`config.mk`:
```
export PLATFORM = asap7
export DESIGN_NAME = fifo_rd_ctrl_flat
export DESIGN_NICKNAME = d
export VERILOG_FILES = /design/src/rtl/fifo_pkg.sv /design/src/rtl/fifo_rd_ctrl_if.sv /design/src/rtl/fifo_rd_ctrl.sv /design/src/flat_wrapper.sv
export SDC_FILE = /design/constraint.sdc
export NUM_CORES = 1
export LEC_CHECK = 0
export CAP_MARGIN = 20
export CORE_MARGIN = 1.5
export CORE_UTILIZATION = 60
export CORNER = WC
export CTS_CLUSTER_SIZE = 16
export DETAILED_ROUTE_END_ITERATION = 8
export DONT_BUFFER_PORTS = 1
export HOLD_SLACK_MARGIN = 3.0
export MAX_ROUTING_LAYER = M5
export PLACE_DENSITY_LB_ADDON = 0.1
export SLEW_MARGIN = 20
export SYNTH_ARGS = -nofsm -noshare
export SYNTH_HDL_FRONTEND = slang
export SYNTH_SLANG_ARGS = --single-unit
```
`constraint.sdc`:
```
# times in ps, capacitances in fF
create_clock -name clk -period 1670 [get_ports clk]
set_clock_uncertainty 15 [all_clocks]
set_input_delay 83.5 -clock clk [delete_from_list [all_inputs] [get_ports clk]]
set_output_delay 83.5 -clock clk [all_outputs]
set_load 10 [all_outputs]
```
`src/rtl/fifo_pkg.sv`:
```
// Shared FIFO definitions: pointer width, Gray/binary conversion and the read-side flag bundle.
// Both pointer controllers import this package so their pointer encoding stays identical.
package fifo_pkg;

  localparam int ADDR_WIDTH = 4;
  localparam int PTR_W      = ADDR_WIDTH + 1;
  localparam int DEPTH      = 1 << ADDR_WIDTH;

  typedef logic [PTR_W-1:0] ptr_t;

  // Registered read-side status, kept together so a checker can bind to one signal.
  typedef struct packed {
    logic empty;
    logic almost_empty;
    ptr_t fill_level;
    logic rd_data_valid;
    logic underflow;
  } rd_flags_t;

  function automatic ptr_t bin2gray(input ptr_t b);
    return b ^ (b >> 1);
  endfunction

  function automatic ptr_t gray2bin(input ptr_t g);
    ptr_t b;
    b = g;
    for (int i = PTR_W - 2; i >= 0; i--) begin
      b[i] = b[i+1] ^ g[i];
    end
    return b;
  endfunction

endpackage

```
`src/rtl/fifo_rd_ctrl_if.sv`:
```
// Read-side port bundle of the dual-clock FIFO: consumer pop request, synchronized
// write pointer in, and address / Gray pointer / status flags out.
interface fifo_rd_ctrl_if;
  import fifo_pkg::*;

  // Handshake: rd_en is a request that may be held at any time; a pop is accepted on
  // every rising clk where rd_en && !empty, with empty acting as the only back-pressure.
  // rd_data_valid follows an accepted pop by exactly one cycle; rd_en while empty is
  // dropped and reported on underflow for one cycle.
  logic                  rd_en;
  ptr_t                  wr_ptr_gray_sync;
  logic [ADDR_WIDTH-1:0] rd_addr;
  ptr_t                  rd_ptr_gray;
  logic                  empty;
  logic                  almost_empty;
  ptr_t                  fill_level;
  logic                  rd_data_valid;
  logic                  underflow;

  modport master (
    output rd_en, wr_ptr_gray_sync,
    input  rd_addr, rd_ptr_gray, empty, almost_empty, fill_level, rd_data_valid, underflow
  );

  modport slave (
    input  rd_en, wr_ptr_gray_sync,
    output rd_addr, rd_ptr_gray, empty, almost_empty, fill_level, rd_data_valid, underflow
  );

endinterface

```
`src/rtl/fifo_rd_ctrl.sv`:
```
// Read-domain pointer controller: owns the binary/Gray read pointer and derives the
// empty, almost-empty and fill flags from the already-synchronized write pointer.
module fifo_rd_ctrl
  import fifo_pkg::*;
#(
  parameter int AE_LEVEL = 2
) (
  input logic           clk,
  input logic           rst,
  fifo_rd_ctrl_if.slave bus
);

  ptr_t      rd_bin;
  ptr_t      rd_gray_q;
  rd_flags_t flags_q;

  logic      pop;
  ptr_t      rd_bin_next;
  ptr_t      rd_gray_next;
  ptr_t      wr_bin;
  ptr_t      diff;
  rd_flags_t flags_next;

  always_comb begin
    pop          = bus.rd_en && !flags_q.empty;
    rd_bin_next  = rd_bin + ptr_t'(pop);
    rd_gray_next = bin2gray(rd_bin_next);
    wr_bin       = gray2bin(bus.wr_ptr_gray_sync);
    diff         = wr_bin - rd_bin_next;

    flags_next               = '0;
    flags_next.empty         = (rd_gray_next == bus.wr_ptr_gray_sync);
    // A distance beyond DEPTH can only come from a corrupted pointer; clamp it.
    flags_next.fill_level    = (diff > ptr_t'(DEPTH)) ? ptr_t'(DEPTH) : diff;
    flags_next.almost_empty  = (flags_next.fill_level <= ptr_t'(AE_LEVEL));
    flags_next.rd_data_valid = pop;
    flags_next.underflow     = bus.rd_en && flags_q.empty;
  end

  always_ff @(posedge clk or posedge rst) begin
    if (rst) begin
      rd_bin                <= '0;
      rd_gray_q             <= '0;
      flags_q.empty         <= 1'b1;
      flags_q.almost_empty  <= 1'b1;
      flags_q.fill_level    <= '0;
      flags_q.rd_data_valid <= 1'b0;
      flags_q.underflow     <= 1'b0;
    end else begin
      rd_bin    <= rd_bin_next;
      rd_gray_q <= rd_gray_next;
      flags_q   <= flags_next;
    end
  end

  assign bus.rd_addr       = rd_bin[ADDR_WIDTH-1:0];
  assign bus.rd_ptr_gray   = rd_gray_q;
  assign bus.empty         = flags_q.empty;
  assign bus.almost_empty  = flags_q.almost_empty;
  assign bus.fill_level    = flags_q.fill_level;
  assign bus.rd_data_valid = flags_q.rd_data_valid;
  assign bus.underflow     = flags_q.underflow;

endmodule

```
`src/flat_wrapper.sv`:
```
// flat-port wrapper written by rule: the top's interface ports become plain ports
module fifo_rd_ctrl_flat import fifo_pkg::*;
#(
  parameter int AE_LEVEL = 2
)
  (clk, rst, bus_rd_en, bus_wr_ptr_gray_sync, bus_rd_addr, bus_rd_ptr_gray, bus_empty, bus_almost_empty, bus_fill_level, bus_rd_data_valid, bus_underflow);
  fifo_rd_ctrl_if bus_i ();
  input logic clk;
  input logic rst;
  input wire logic [$bits(bus_i.rd_en)-1:0] bus_rd_en;
  input wire logic [$bits(bus_i.wr_ptr_gray_sync)-1:0] bus_wr_ptr_gray_sync;
  output wire logic [$bits(bus_i.rd_addr)-1:0] bus_rd_addr;
  output wire logic [$bits(bus_i.rd_ptr_gray)-1:0] bus_rd_ptr_gray;
  output wire logic [$bits(bus_i.empty)-1:0] bus_empty;
  output wire logic [$bits(bus_i.almost_empty)-1:0] bus_almost_empty;
  output wire logic [$bits(bus_i.fill_level)-1:0] bus_fill_level;
  output wire logic [$bits(bus_i.rd_data_valid)-1:0] bus_rd_data_valid;
  output wire logic [$bits(bus_i.underflow)-1:0] bus_underflow;
  assign bus_i.rd_en = bus_rd_en;
  assign bus_i.wr_ptr_gray_sync = bus_wr_ptr_gray_sync;
  assign bus_rd_addr = bus_i.rd_addr;
  assign bus_rd_ptr_gray = bus_i.rd_ptr_gray;
  assign bus_empty = bus_i.empty;
  assign bus_almost_empty = bus_i.almost_empty;
  assign bus_fill_level = bus_i.fill_level;
  assign bus_rd_data_valid = bus_i.rd_data_valid;
  assign bus_underflow = bus_i.underflow;
  fifo_rd_ctrl #(.AE_LEVEL(AE_LEVEL)) u_core (.clk(clk), .rst(rst), .bus(bus_i));
endmodule
```
; Word-level counts from Yosys, hierarchy flattened
; Cells that the tools add are included.
[op_classes]
n_addsub = 2
mul = 0
div_mod_pow = 0
n_lt_le_gt_ge = 2
n_eq_ne = 1
shift = 0
mux = 1
bitwise = 5
n_reduce_logical = 3
[ops]
columns = operator, n
row1 = $add 5x1->5, 1
row2 = $eq 5x5->1, 1
row3 = $gt 5x5->1 const B, 1
row4 = $le 5x2->1 const B, 1
row5 = $mux 5, 1
row6 = $sub 5x5->5, 1
row7 = $xor 5x4->5, 1
row8 = $xor 1x1->1, 4
row9 = $logic_and 1x1->1, 2
row10 = $logic_not 1->1, 1
[word_totals]
reg_bits = 19
latch_bits = 0
ram_bits = 0
mem_bits_ro = 0
memories = 0

; Longest topological paths before layout
; Gate-level depths: netlist of run 1.
[logic_depth]
ltp_word = 8
ltp_mapped = 12
mapped_depth_nobuf = 12

; Least setup slack after synthesis of run 1
; No wires, ideal clock.
[synth_path]
kind = in2reg
startpoint = input bus_wr_ptr_gray_sync[4]
endpoint = register, netlist name u_core.bus.almost_empty
setup_ps = 36.2
t_arrival_ps = 646.3
required_ps = 1618.8
path_slack_ps = 972.5
cell_stages = 12
path_buffers = 0
path_cell_list = XNOR2x1 XNOR2x1 XNOR2x2 XOR2x1 OR2x4 FAx1 INVx1 AOI22x1 OA21x2 OA31x2 OR3x2 AND4x2
[synth_rtl]
columns = item, line
row1 = "start, declared", flat_wrapper.sv:11  ; input wire logic [$bits(bus_i.wr_ptr_gray_sync)-1:0] bus_wr_ptr_gray_sync;

==> impl_metrics.toml, run 1 <==
[routing]
vias_per_cell = 5.742
drc = 0
drt-total-wl_um = 246
drt_iter0_drc = 33
vias = 913
wire_per_inst_um = 1.547
antenna_left = 0
drtPass1Iterations = 2

[timing]
hold_viol = 0
max_freq_mhz = 1336
rsz0062_at_grt = "no"
maxSlewHeadroom_pct = 33.81
tns_ps = 0
period_needed_ps = 748.6
worst_slew_pin_slew_ps = 211.8
drv_slew = 0
post-route-period-util_pct = 44.83
setup_viol = 0
setup_slack_ps = 921.4

[critical_path]
slowest_stage = "DFFASRHQNx1"
crit_buf_inv = 3
crit_path_max_fanout = 8
critPathTopFamily = "simple AND/OR/NAND/NOR gates"
cp-start-kind = "register"
required_ps = 1696
crit_path_end_kind = "register"
r2r_slack_ps = 921
crit_path_frequent_cell = "INVx1"
crit_chain = "INVx1, AND4x2, NOR2x1, INVx1, FAx1, INVx1, AOI22x1, OA21x2, OA31x2, OAI21x1, AND4x2"
critPathKind = "reg -> reg"
arrival_ps = 775
slowest_delay_ps = 136

[cts]
worstSkewPairLatency_ps = 66
clockBufferDepth = 2
cts_buffers = 3
cts.sinks = 18
tritoncts = "done"
clockRootBuffer = "BUFx2"
h-tree-depth = 1
cts.clk_slew.worst_paths_ps = 47
postCtsSetupRepairBufs = 0

[floorplanning]
pin_count = 26
core_area_um2 = 24.41
die_y_um = 8.080
start_util_pct = 63.44
design.die.area_um2 = 65.29
die_w_um = 8.080
num_rows = 18

[global_routing]
overflow = 0
grt_max_degree = 19
grt_pass1_vias = 859
track_usage_pct = 6.289
grt_pass1_wl_um = 409

[finish]
syn_to_final_growth_pct = 15.07
final_area_um2 = 17.82
drive_gt1_share_pct = 31.71
antenna_cells = 0
layout.nets = 134

[power]
clkPwrFrac_pct = 7.2
switchingPower_mw = 0.04188
combPwrFrac_pct = 69.0
p_per_area_nw_per_um2 = 4706
sw_frac_of_total_pct = 49.94
seq_power_share_pct = 23.8
p_int_mw = 0.04184
ir_drop_v = 0.001887
leakage_nw = 137.4

[placement]
place.gp.congestion = 0.5520
dpl-instance-area_um2 = 17.35
dpl.hpwl_um = 214
portBuffers = 0
pre_cts_slack_ps = 924.7

[logic_synthesis]
yosys-top-cells-area = "DFFASRHQNx1, XNOR2x2, INVx1, XNOR2x1, AND2x2"
yosys.area_share.adder_pct = 2.637
synth-compound-area-share_pct = 8.945
synthArstFlopShare_pct = 100.0
yosysTopAreaCellShare_pct = 44.07
ys_types = 28
netlist_area_um2 = 15.48
synth-simple-area-share_pct = 15.63
synth_cells = 100
yosys.area.top_type = "DFFASRHQNx1"
synth_comb_area_leader = "XOR/XNOR gates"
synth_flop_cell = "DFFASRHQNx1"
synth-xor-area-share_pct = 21.28
yosysWarnings = 1
synth_common_cells = "INVx1, DFFASRHQNx1, XNOR2x2"
avgSynthCellArea_um2 = 0.1548
ys_ff_latch = 18
yosysMostFrequentCell = "INVx1"
yosysSeqAreaShare_pct = 44.07

[job]
drv_cap = 0

[status]
status = "finished clean"

[worst_hold_path]
hp-class = "in -> reg"
[path summary, 6_finish.rpt]
path,startpoint,end,depth (start not counted)
max in group asynchronous,rst,u_core.bus.almost_empty$_DFF_PP1_,2
setup / recovery,u_core.rd_bin[0]$_DFF_PP0_,u_core.bus.almost_empty$_DFF_PP1_,11
hold reg to reg,u_core.rd_bin[4]$_DFF_PP0_,u_core.bus.rd_ptr_gray[3]$_DFF_PP0_,1
hold / removal,bus_rd_en,u_core.bus.rd_data_valid$_DFF_PP0_,2
setup reg to reg,u_core.rd_bin[0]$_DFF_PP0_,u_core.bus.almost_empty$_DFF_PP1_,11
min in group asynchronous,rst,u_core.bus.rd_data_valid$_DFF_PP0_,2
[timing repair]
item                       CTS  global route
setup endpoints to repair    0             0
hold endpoints to repair     1             0
hold buffers                 1             0
resized for setup            0             0
[layout make-up]
class | instances | area (um^2)
Clock buffer | 4 | 0.3937
Fill cell | 128 | 6.590
Inverter | 25 | 1.108
Multi-Input combinational cell | 56 | 7.509
Sequential cell | 18 | 6.823
Tap cell | 36 | 1.050
Tie cell | 18 | 0.7873
Timing Repair Buffer | 2 | 0.1458
[kinds of logic (layout without fill, tap and decap cells)]
| kind of cell | Yosys count | after routing |
|---|---|---|
| buffers and inverters | 25 | 31 |
| and+or+nand+nor | 24 | 24 |
| xor gates and xnor gates | 20 | 20 |
| DFF | 18 | 18 |
| AOI/OAI and AO/OA | 10 | 10 |
| adders and majority gates | 2 | 2 |
| other | 1 | 18 |
[power by group through the flow]
stage | clock network, mW | registers, mW | logic (mW)
4_1_cts | 0.00606 | 0.0199 | 0.0581
2_1_floorplan | 0 | 0.0198 | 0.0544
3_3_place_gp | 0 | 0.0201 | 0.0573
5_1_grt | 0.00634 | 0.0203 | 0.0599
6_report | 0.00606 | 0.0199 | 0.0579
3_5_place_dp | 0 | 0.0202 | 0.0580
[per-stage QoR]
step	utilization (%)	instances	hold slack [ps]	power (mW)
floorplan	-	117	75.95	0.07411
global placement	71.09	154	76.42	0.07745
detailed placement	71.09	154	76.66	0.07824
CTS	73.00	159	7.607	0.08404
global route	73.00	159	6.990	0.08653
finish	73.00	159	9.374	0.08385
[flip-flops by register name (all words and copies together) (netlist names)]
signal                    count
u_core.bus.almost_empty       1
u_core.bus.empty              1
u_core.bus.fill_level         5
u_core.bus.rd_data_valid      1
u_core.bus.rd_ptr_gray        4
u_core.bus.underflow          1
u_core.rd_bin                 5
[layout by cell type, fill, tap and decap left out, types with 2 or more instances in the layout]
master / instances
AND2x2: 5
AND3x2: 4
AND4x2: 2
BUFx2: 5
DFFASRHQNx1: 18
FAx1: 2
INVx1: 24
NAND2x1: 3
OA21x2: 2
OAI21x1: 2
OR3x1: 2
OR5x1: 2
TIEHIx1: 18
XNOR2x1: 5
XNOR2x2: 14
[per-layer routing]
layer  track usage [%]  vias to the layer above  routed length, um
M1                   -                      328                  -
M2               9.548                      500                 74
M3               9.798                       69                124
M4               2.108                       16                 29
M5               2.142                        0                 17
M6                   -                        0                  0
M7                   -                        -                  0
(Power assumes the default switching activity.)
==> inputs of run 2 (changes only) <==
ABC_AREA = 1   (was not set)
CORE_UTILIZATION = 56   (was 60)
clock period = 630 ps   (was 1670 ps; I/O delays follow)
==> run 2 against run 1 <==
- sequential cell count unchanged
- critical path depth fell by 2
- hold slack worse by 2.9 ps
- power grew to 2.5 times the previous value
- die area grew 12%
- worst setup slack worse by 870 ps
- clock-buffer cell count unchanged
- core utilization decreased by 2.6 points
- largest power group unchanged
- area after synthesis up 12%
- via count up 17%
- routed wire length rose by 9.3%
- sequential share of layout area fell by 5.7 points
==> impl_metrics.toml, run 2 <==
[finish]
drive_gt1_share_pct = 28.48
syn_to_final_growth_pct = 20.86
finalNonFillerCells = 205
final_common_cell = "INVx1"
final_cell_mix = "INVx1, BUFx2, DFFASRHQNx1, TIEHIx1, NAND2x1"
layout.nets = 176
antenna_cells = 0

[critical_path]
arrival_ps = 605
cp-start-kind = "register"
ff2ff_path_depth = 9
slowest_delay_ps = 124
crit_path_end_kind = "register"
r2r-end = "u_core.bus.almost_empty$_DFF_PP1_"
required_ps = 652
crit_path_max_fanout = 4
crit_buf_inv = 1
slowest_stage = "DFFASRHQNx1"
r2r_slack_ps = 47
critPathKind = "reg -> reg"
critPathTopFamily = "adder cells"
crit_chain = "NAND2x2, NOR2x2, NOR2x1, OAI21x1, FAx1, FAx1, INVx1, OAI21x1, NOR3x2"
rr_startpoint = "u_core.bus.empty$_DFF_PP1_"

[routing]
drt_iter0_drc = 46
wl_m2_um = 99
antenna_left = 0
drtPass1Iterations = 3
wire_per_inst_um = 1.312
vias = 1064
wl_m4_um = 21
vias_per_cell = 5.190
wl_m3_um = 128
drt-total-wl_um = 269
drc = 0

[worst_hold_path]
min_path_cells = 4
hold_end = "u_core.bus.rd_data_valid$_DFF_PP0_"
holdCritStartpoint = "bus_rd_en"
hp-class = "in -> reg"

[global_routing]
overflow = 0
grt_max_degree = 19
grt_pass1_wl_um = 461
grt_pass1_vias = 1028
track_usage_pct = 6.326

[power]
switchingPower_mw = 0.1164
finalPower_mw = 0.2098
sw_frac_of_total_pct = 55.46
seq_power_share_pct = 24.4
clkPwrFrac_pct = 7.6
ir_drop_v = 0.005124
p_int_mw = 0.09329
p_per_area_nw_per_um2 = 10020
combPwrFrac_pct = 68.0
leakage_nw = 167.5

[timing]
setup_slack_ps = 47.49
hold_viol = 0
hold_slack_ps = 6.459
max_freq_mhz = 1717
worst_slew_pin_slew_ps = 171.4
post-route-period-util_pct = 92.46
setup_viol = 0
tns_ps = 0
maxSlewHeadroom_pct = 46.45
rsz0062_at_grt = "no"
period_needed_ps = 582.5
drv_slew = 0

[logic_synthesis]
yosysTopAreaCellShare_pct = 39.36
synth-simple-area-share_pct = 25.23
synthArstFlopShare_pct = 100.0
synth-xor-area-share_pct = 9.251
ys_ff_latch = 18
yosys.area.top_type = "DFFASRHQNx1"
ys_types = 20
yosys.area_share.adder_pct = 2.355
synth_comb_area_leader = "simple AND/OR/NAND/NOR gates"
yosysWarnings = 1
synth_cells = 126
synth_common_cells = "INVx1, DFFASRHQNx1, NAND2x1"
yosys-top-cells-area = "DFFASRHQNx1, XOR2x2, INVx1, AOI21x1, NAND2x1"
synth_flop_cell = "DFFASRHQNx1"
avgSynthCellArea_um2 = 0.1376
synth-compound-area-share_pct = 14.05
yosysSeqAreaShare_pct = 39.36
yosysMostFrequentCell = "INVx1"
netlist_area_um2 = 17.34

[floorplanning]
pin_count = 26
core_area_um2 = 29.74
start_util_pct = 58.29
die_y_um = 8.563
design.die.area_um2 = 73.33
num_rows = 20
die_w_um = 8.563

[status]
status = "finished clean"

[placement]
dpl.hpwl_um = 230.2
place.gp.congestion = 0.5082
placed_cells = 187
portBuffers = 0
pre_cts_slack_ps = 40.73

[job]
drv_cap = 0

[cts]
cts_buffers = 3
clockRootBuffer = "BUFx2"
cts_resized = 0
worstSkewPairLatency_ps = 67
cts.sinks = 18
cts.clk_slew.worst_paths_ps = 47
tritoncts = "done"
h-tree-depth = 1
clockBufferDepth = 2
==> run 2: how the worst max path moves through the flow <==
stage                                     startpoint                                end  cells past startpoint
after floorplan           u_core.rd_bin[0]$_DFF_PP0_  u_core.bus.almost_empty$_DFF_PP1_                     10
after global placement       bus_wr_ptr_gray_sync[4]  u_core.bus.almost_empty$_DFF_PP1_                     11
after detailed placement     bus_wr_ptr_gray_sync[4]  u_core.bus.almost_empty$_DFF_PP1_                     10
after CTS                 u_core.bus.empty$_DFF_PP1_  u_core.bus.almost_empty$_DFF_PP1_                      9
after global routing      u_core.bus.empty$_DFF_PP1_  u_core.bus.almost_empty$_DFF_PP1_                      9
final                     u_core.bus.empty$_DFF_PP1_  u_core.bus.almost_empty$_DFF_PP1_                      9
==> run 2: timing repair <==
action / in CTS / in global routing
setup buffers: 0 / 0
hold buffers: 13 / 1
endpoints found under the hold margin: 26 / 2
==> run 2: cells by family (layout without fill, tap and decap cells) <==
logic type,Yosys count,after routing
adders and majority gates,2,2
buffers and inverters,35,57
xor gates and xnor gates,10,10
AOI/OAI and AO/OA,21,21
other,1,18
DFF,18,18
and+or+nand+nor,39,39
==> run 2: final cells by class <==
type / instances / area, um^2
repair buffers: 19 / 1.385
well taps: 40 / 1.166
multi-input cells: 72 / 8.821
inverters: 34 / 1.575
tie cells: 18 / 0.7873
flip-flops and latches: 18 / 6.823
clock buffers: 4 / 0.3937
fillers: 183 / 8.792
==> run 2: metrics by stage <==
stage | utilization, % | cell area (um^2)
3_3_place_gp | 65.69 | 19.54
4_1_cts | 70.20 | 20.88
3_5_place_dp | 65.69 | 19.54
6_report | 70.44 | 20.95
5_1_grt | 70.44 | 20.95
2_1_floorplan | - | 18.09
==> run 2: power groups by stage <==
stage / Combinational, mW / Sequential (mW) / Clock, mW
floorplan: 0.132 / 0.0497 / 0
global placement: 0.140 / 0.0520 / 0
detailed placement: 0.142 / 0.0522 / 0
CTS: 0.144 / 0.0514 / 0.0162
global route: 0.150 / 0.0520 / 0.0171
finish: 0.143 / 0.0512 / 0.0159
==> run 2: routing by layer <==
metal | vias up | GRT usage, % | share of wire, %
M1 | 428 | - | -
M2 | 564 | 10.42 | 37
M3 | 58 | 8.857 | 48
M4 | 14 | 1.460 | 7.8
M5 | 0 | 3.242 | 7.1
M6 | 0 | - | 0
M7 | - | - | 0
==> run 2: worst register-to-register path: cells and delay by family, from the launching register on <==
kind | cells | stage delay [ps]
AO/OA/AOI/OAI | 2 | 75
adder cells (fa/ha/maj) | 2 | 169
buffers and inverters | 1 | 39
flip-flops | 1 | 124
AND/OR/NAND/NOR | 4 | 132
==> inputs of run 3 (changes only) <==
ABC_CLOCK_PERIOD_IN_PS = 720   (was not set)
CAP_MARGIN = 0   (was 20)
CORE_UTILIZATION = 60   (was 56)
clock period = 720 ps   (was 630 ps; I/O delays follow)
==> run 3 against run 2 <==
- power shrank 15%
- non-clock buffer count down 6
- die area decreased by 4.3%
- via count shrank 0.47%
- clock power down 38%
- global-route usage increased by 0.44 points
- final area shrank 3.3%
- final cell count shrank 4.4%
- sequential cell count unchanged
- routed wire length is 3.0% higher
- fmax shrank 0.92%
- worst setup slack improved by 85 ps
==> impl_metrics.toml, run 3 (synthesized netlist as in run 2, its figures left out) <==
[routing]
drc = 0
antenna_left = 0
wire_per_inst_um = 1.413
drtPass1Iterations = 2
vias_per_cell = 5.403
drt-total-wl_um = 277
vias = 1059
drt_iter0_drc = 5

[critical_path]
r2r-end = "u_core.bus.almost_empty$_DFF_PP1_"
arrival_ps = 609
r2r_slack_ps = 132
required_ps = 741
crit_start = "u_core.rd_bin[0]$_DFF_PP0_"
rr_startpoint = "u_core.rd_bin[0]$_DFF_PP0_"
critPathKind = "reg -> reg"
cp-start-kind = "register"
crit_path_max_fanout = 4
crit_path_end_kind = "register"
ff2ff_path_depth = 10

[finish]
drive_gt1_share_pct = 24.68
register_area_um2 = 6.823
multi_input_area_um2 = 8.821
final_common_cell = "INVx1"
layout.nets = 170
finalNonFillerCells = 196
nFillCells = 142
final_cell_mix = "INVx1, DFFASRHQNx1, TIEHIx1"
final_area_um2 = 20.27
syn_to_final_growth_pct = 16.90
antenna_cells = 0
postLayoutCoreUtil_pct = 73.90

[cts]
cts_buffers = 3
cts.clk_slew.worst_paths_ps = 44
cts.sinks = 18
h-tree-depth = 1
postCtsSetupRepairBufs = 0
clockBufferDepth = 2
clockRootBuffer = "BUFx2"
tritoncts = "done"
worstSkewPairLatency_ps = 64

[status]
status = "finished clean"

[floorplanning]
start_util_pct = 63.21
core_area_um2 = 27.43
die_y_um = 8.375
die_w_um = 8.375
pin_count = 26
num_rows = 19
design.die.area_um2 = 70.14

[timing]
post-route-period-util_pct = 81.65
period_needed_ps = 587.9
worst_slew_pin_slew_ps = 191.6
drv_slew = 0
maxSlewHeadroom_pct = 40.11
setup_slack_ps = 132.1
rsz0062_at_grt = "no"
max_freq_mhz = 1701
tns_ps = 0
hold_viol = 0
setup_viol = 0

[global_routing]
grt_pass1_vias = 1059
grt_pass1_wl_um = 466
grt_max_degree = 19
overflow = 0
track_usage_pct = 6.769

[placement]
portBuffers = 0
pre_cts_slack_ps = 126.7
place.gp.congestion = 0.4973
dpl-instance-area_um2 = 19.39
placed_cells = 184
dpl.hpwl_um = 239

[worst_hold_path]
min_path_cells = 4
hp-class = "in -> reg"
hold_end = "u_core.bus.fill_level[0]$_DFF_PP0_"
holdCritStartpoint = "bus_wr_ptr_gray_sync[1]"

[power]
ir_drop_v = 0.004669
p_per_area_nw_per_um2 = 8792
leakage_nw = 158.0

[job]
drv_cap = 0
==> run 3: changes by cell type in the layout (fill, tap and decap cells not counted) <==
cell   previous run  this run
BUFx2            22        16
BUFx8             1         0
INVx2             3         2
INVx1            30        31
==> run 3: final cells by class <==
class	instances	share of cell area, %
well taps	38	5.468
clock buffers	3	1.079
multi-input cells	72	43.53
flip-flops and latches	18	33.67
repair buffers	13	4.676
inverters	34	7.698
tie cells	18	3.885
==> run 3: how the worst max path moves through the flow <==
stage | endpoint | slack (ps) | depth (start not counted)
final | u_core.bus.almost_empty$_DFF_PP1_ | 132 | 10
after CTS | u_core.bus.almost_empty$_DFF_PP1_ | 129 | 10
after floorplan | u_core.bus.almost_empty$_DFF_PP1_ | 77 | 10
after global routing | u_core.bus.almost_empty$_DFF_PP1_ | 101 | 10
after detailed placement | u_core.bus.almost_empty$_DFF_PP1_ | 127 | 10
after global placement | u_core.bus.almost_empty$_DFF_PP1_ | 139 | 10
==> run 3: worst max-delay path: stages, from the launching register on <==
cell	delay [ps]
DFFASRHQNx1	129
INVx1	40
NAND3x1	34
NAND2x1	31
AND2x2	41
INVx1	19
FAx1	71
FAx1	86
INVx1	37
OAI21x1	33
NOR3x2	21
==> run 3: per-stage QoR <==
| stage | hold WS [ps] | power, mW |
|---|---|---|
| after floorplan | 29.83 | 0.1587 |
| after global placement | 30.80 | 0.1674 |
| after detailed placement | 31.62 | 0.1688 |
| final | 4.804 | 0.1782 |
| after CTS | 5.049 | 0.1793 |
| after global routing | 6.936 | 0.1849 |
==> run 3: timing repair <==
| item | 4_1_cts | 5_1_grt |
|---|---|---|
| hold buffers | 9 | 0 |
| endpoints found under the hold margin | 23 | 0 |
| gates resized for setup | 0 | 0 |
==> run 3: report_power, final <==
group / total, mW / switching, mW / internal, mW
combinational: 0.124 / 0.0869 / 0.0365
clock: 0.00989 / 0.00652 / 0.00337
sequential: 0.0448 / 0.00792 / 0.0368
total: 0.178 / 0.101 / 0.0767
==> run 3: routing by layer <==
layer	global-route usage [%]	part of all wire (%)	wire, um
M6	-	0	0
M3	10.71	51	142
M7	-	0	0
M2	10.92	34	94
M4	0.8343	7.2	20
M5	2.847	7.2	20
